--- config.mk ---
export PLATFORM = ihp-sg13g2
export DESIGN_NAME = fifo_rd_unpacker
export DESIGN_NICKNAME = d
export VERILOG_FILES = /design/src/rtl/fifo_rd_unpacker.sv
export SDC_FILE = /design/constraint.sdc
export NUM_CORES = 1
export LEC_CHECK = 0
export BUFFER_PORTS_ARGS = -buffer_cell sg13g2_buf_2
export CORE_MARGIN = 24
export CORE_UTILIZATION = 40
export DETAILED_ROUTE_END_ITERATION = 10
export SLEW_MARGIN = 0
export SYNTH_ARGS = -nofsm -noshare
export SYNTH_HDL_FRONTEND = slang
export SYNTH_SLANG_ARGS = --single-unit
--- constraint.sdc ---
create_clock -name r_clk -period 2.1 [get_ports r_clk]
set_input_delay 0.63 -clock r_clk [delete_from_list [all_inputs] [get_ports r_clk]]
set_output_delay 0.63 -clock r_clk [all_outputs]
set_load 0.05 [all_outputs]
--- src/rtl/fifo_rd_unpacker.sv ---
// ---------------------------------------------------------------------------
// fifo_rd_unpacker
//
// Read-side consumer of the async FIFO, living entirely in the FIFO read
// clock domain. Pops DATA_W-bit words whenever the FIFO is non-empty and
// there is room, splits each word into N = DATA_W/OUT_W slices and emits
// them LSB slice first on a valid/ready stream. A one-word prefetch slot
// (nxt) covers the one-cycle FIFO read latency, so a non-empty FIFO and an
// always-ready sink produce one slice per cycle with no bubbles.
//
// Ports
//   r_clk        FIFO read clock
//   r_rstn       async active-low reset
//   fifo_empty   FIFO empty flag
//   fifo_r_en    FIFO read enable (never high while empty or in reset)
//   fifo_r_data  FIFO read data, valid the cycle after fifo_r_en
//   out_data     current slice
//   out_valid    slice available
//   out_ready    sink accepts slice
//   out_last     current slice is the last slice of its word
//   word_cnt     number of words fully emitted (wraps)
// ---------------------------------------------------------------------------
module fifo_rd_unpacker #(
    parameter int DATA_W = 32,
    parameter int OUT_W  = 8,
    parameter int CNT_W  = 16
) (
    input  logic              r_clk,
    input  logic              r_rstn,
    input  logic              fifo_empty,
    output logic              fifo_r_en,
    input  logic [DATA_W-1:0] fifo_r_data,
    output logic [OUT_W-1:0]  out_data,
    output logic              out_valid,
    input  logic              out_ready,
    output logic              out_last,
    output logic [CNT_W-1:0]  word_cnt
);

    localparam int N     = DATA_W / OUT_W;
    localparam int IDX_W = (N > 1) ? $clog2(N) : 1;
    localparam logic [IDX_W-1:0] IDX_LAST = IDX_W'(N - 1);

    generate
        if ((DATA_W % OUT_W) != 0 || N < 2) begin : g_bad_param
            $error("fifo_rd_unpacker: DATA_W must be a multiple of OUT_W with at least 2 slices");
        end
    endgenerate

    // ------------------------------------------------------------------
    // State
    // ------------------------------------------------------------------
    logic [DATA_W-1:0] buf_q,       buf_d;
    logic              buf_valid_q, buf_valid_d;
    logic [DATA_W-1:0] nxt_q,       nxt_d;
    logic              nxt_valid_q, nxt_valid_d;
    logic [IDX_W-1:0]  idx_q,       idx_d;
    logic              rd_pending_q;
    logic [CNT_W-1:0]  word_cnt_q,  word_cnt_d;

    // ------------------------------------------------------------------
    // Read issue
    // ------------------------------------------------------------------
    // Occupancy counts words held plus the one in flight from the FIFO,
    // taken before anything is consumed this cycle. Capping at 2 means an
    // arriving word always has a slot to land in, so no ready->read path
    // is needed.
    logic [1:0] occ;
    assign occ = {1'b0, buf_valid_q} + {1'b0, nxt_valid_q} + {1'b0, rd_pending_q};

    // r_rstn gates the enable directly: while reset holds, the cleared
    // state would otherwise look like an empty pipeline asking for data.
    assign fifo_r_en = r_rstn && !fifo_empty && (occ < 2'd2);

    // ------------------------------------------------------------------
    // Slice output
    // ------------------------------------------------------------------
    logic [N-1:0][OUT_W-1:0] slices;
    assign slices = buf_q;

    assign out_valid = buf_valid_q;
    assign out_data  = buf_valid_q ? slices[idx_q] : '0;
    assign out_last  = buf_valid_q && (idx_q == IDX_LAST);
    assign word_cnt  = word_cnt_q;

    logic xfer;
    logic last_xfer;
    assign xfer      = buf_valid_q && out_ready;
    assign last_xfer = xfer && (idx_q == IDX_LAST);   // buf is freed

    // ------------------------------------------------------------------
    // Next state
    // ------------------------------------------------------------------
    always_comb begin
        buf_d       = buf_q;
        buf_valid_d = buf_valid_q;
        nxt_d       = nxt_q;
        nxt_valid_d = nxt_valid_q;
        idx_d       = idx_q;
        word_cnt_d  = word_cnt_q;

        if (xfer) begin
            if (idx_q == IDX_LAST) begin
                idx_d      = '0;
                word_cnt_d = word_cnt_q + 1'b1;
            end else begin
                idx_d = idx_q + 1'b1;
            end
        end

        // Freed buf is refilled from the prefetch slot when it holds a word.
        if (last_xfer) begin
            buf_valid_d = nxt_valid_q;
            nxt_valid_d = 1'b0;
            if (nxt_valid_q) begin
                buf_d = nxt_q;
            end
        end

        // Arrival lands in buf when buf is (or is becoming) empty with
        // nothing queued ahead of it; otherwise it goes to nxt. When a free
        // coincides with a full nxt, nxt has just moved into buf above and
        // the new word refills nxt.
        if (rd_pending_q) begin
            if (!buf_valid_q || (last_xfer && !nxt_valid_q)) begin
                buf_d       = fifo_r_data;
                buf_valid_d = 1'b1;
            end else begin
                nxt_d       = fifo_r_data;
                nxt_valid_d = 1'b1;
            end
        end
    end

    // ------------------------------------------------------------------
    // Registers
    // ------------------------------------------------------------------
    always_ff @(posedge r_clk or negedge r_rstn) begin
        if (!r_rstn) begin
            buf_q        <= '0;
            buf_valid_q  <= 1'b0;
            nxt_q        <= '0;
            nxt_valid_q  <= 1'b0;
            idx_q        <= '0;
            rd_pending_q <= 1'b0;
            word_cnt_q   <= '0;
        end else begin
            buf_q        <= buf_d;
            buf_valid_q  <= buf_valid_d;
            nxt_q        <= nxt_d;
            nxt_valid_q  <= nxt_valid_d;
            idx_q        <= idx_d;
            rd_pending_q <= fifo_r_en;
            word_cnt_q   <= word_cnt_d;
        end
    end

endmodule

==> results.tsv <==
metric	value	unit
min_period	1.964	ns
cts_setup_buffers	0	
clock_latency	0.34	ns
maxCapViolCount	0	
grt_start_max_net_pins	17	
crit_fanout	8	
post-route-drc-count	0	
holdCritStartpoint	word_cnt[15]	
area_delta_synth_final	16.03	%
die_height	179.3	um
grt_antenna_before_repair	0	
startpoint_type	register	
dr.first_iter.drc_count	95	
cp_top_family	buffers and inverters	
final_common_cell	dfrbpq_1	
critPathMaxStageDelay	0.30	ns
n_fill_cell	965	
gp_congestion	0.4968	
coreArea	16840	sq um
antenna_left	0	
setup_viol	0	
cts_hold_buf	0	
vdd_drop_max	0.005884	V
antennaDiodeCount	0	
layout_common_cells	85 x dfrbpq_1, 65 x buf_2, 51 x inv_1	
ys_seq_area_share	60.44	%
path_cells	buf_4 -> mux4_1 -> and2_1 -> buf_2	
dr.pass1.iters	4	
finalClockSkew	0.002814	ns
holdCritPathClass	reg2reg	
grt_pass1_vias	2838	
cts_resized	0	
timing.rr.start	out_valid	
slew_violations	0	
tap_cells	0	
tightest_slew	0.2961	ns
clk_pin_slew_worst_paths	0.04	ns
holdWs	0.2786	ns
crit_path_start	idx_q[0]	
violations	max-fanout violations	
worstPathArrival	1.33	ns
die_w	179.3	um
rsz0062_at_grt	false	
finalNetCount	447	
drv_fanout	1	
end_kind	primary output	
outcome	complete, but fails checks	
critPathKind	reg2out	
rows	34	
regArea	4164	sq um
clockRootBuffer	buf_4	
htree_levels	4	
max_freq	509.1	MHz
grt_overflow	0	
syn_avg_cell_area	22.09	sq um
p_leak	602.7	nW
vias_per_cell	6.214	
clk_path_buf_depth	2	
cts_sinks	85	
synth_seq_cells	85	
total_power	6.050	mW
final.setup.tns	0	ns
drive_gt1_share	22.14	%
cts_made_buffers	17	
yosys.cell_types.count	26	
hold_viol	0	
post-route-period-util	93.54	%
synth_nets	348	
routed_wl	12.96	mm
cts_tree	built	
multi_input_area	2246	sq um
relSlewSlack	88.19	%
synth_cells	312	
grtUsageTotal	5.660	%
start_util	40.92	%
yosys_warnings	1	
cpMaxStageDelayCell	dfrbpq_1	
path_buf_inv	2	
power_density	756.6	nW/um^2
port_buffers	62	
synth_area	6891	sq um
grt_pass1_wl	19.99	mm
via_count	2610	
die_area	32130	sq um
ios	63	
cp.required	1.47	ns
post_drt_wl_per_cell	30.85	um
place_hpwl	10.01	mm
==> cells by family (layout without fill, tap and decap cells) <==
family	count (synthesis)	in the layout	synth area share [%]
AO/OA/AOI/OAI	70	70	10.09
XOR/XNOR	18	18	3.792
buffers and inverters	60	168	6.979
flip-flops	85	85	60.44
multiplexers	40	40	12.85
AND/OR/NAND/NOR	39	39	5.846
==> flip-flops by register name, indices dropped and copies added, names as in the netlist <==
signal	flops
idx_q	2
nxt_q	32
rd_pending_q	1
word_cnt	16
buf_q	32
out_valid	1
nxt_valid_q	1
==> Yosys cell counts, drive strengths merged <==
cell type	n	area (sq um)
inv	40	217.7
nand2	7	50.80
and3	3	38.10
nor3	5	59.88
buf	20	263.1
nand4	3	32.66
nor4	2	43.55
a21oi	3	27.22
a22oi	32	347.2
dfrbpq	85	4164
o21ai	34	308.4
nor2	3	21.77
or2	1	9.072
a21o	1	12.70
and2	8	72.58
and4	2	29.03
xnor2	13	188.7
mux4	8	304.8
nand3	5	45.36
xor2	5	72.58
mux2	32	580.6
==> cell type report <==
type                       instances  area share, %
clock buffer                      17          4.901
timing repair buffer             100          11.46
clock inverter                    11         0.7488
multi-input combinational        167          28.09
sequential                        85          52.08
inverter                          40          2.723
==> power by group <==
part	internal, mW	switching [mW]	total (mW)
sequential	3.16	0.295	3.45
combinational	0.760	0.821	1.58
clock	0.590	0.427	1.02
total	4.51	1.54	6.05
==> stage by stage <==
stage | cell area [sq um] | util [%] | setup WS (ns) | std cells
2_1_floorplan | 6891 | - | 0.3022 | 312
6_report | 7996 | 47.48 | 0.1357 | 420
4_1_cts | 7996 | 47.48 | 0.1098 | 420
5_1_grt | 7996 | 47.48 | 0.03947 | 420
3_3_place_gp | 7544 | 44.80 | 0.3493 | 392
3_5_place_dp | 7544 | 44.80 | 0.3102 | 392
==> path summary, 6_finish.rpt <==
check                           slack (ns)            to  depth (start not counted)
worst min register to register        0.28  word_cnt[15]                          1
min in group asynchronous             0.50     nxt_q[20]                          1
worst min-delay path                  0.28  word_cnt[15]                          1
worst max-delay path                  0.14   out_data[1]                          4
worst max register to register        0.61  word_cnt[14]                          6
max in group asynchronous             0.68     nxt_q[19]                          5
==> routing by layer <==
layer   wire length (um)  GRT usage, %
Metal2              6823         14.11
Metal3              6023         9.091
Metal4               107             0
Metal5                 4             0
Note: power is estimated with default switching activity, not from simulation.
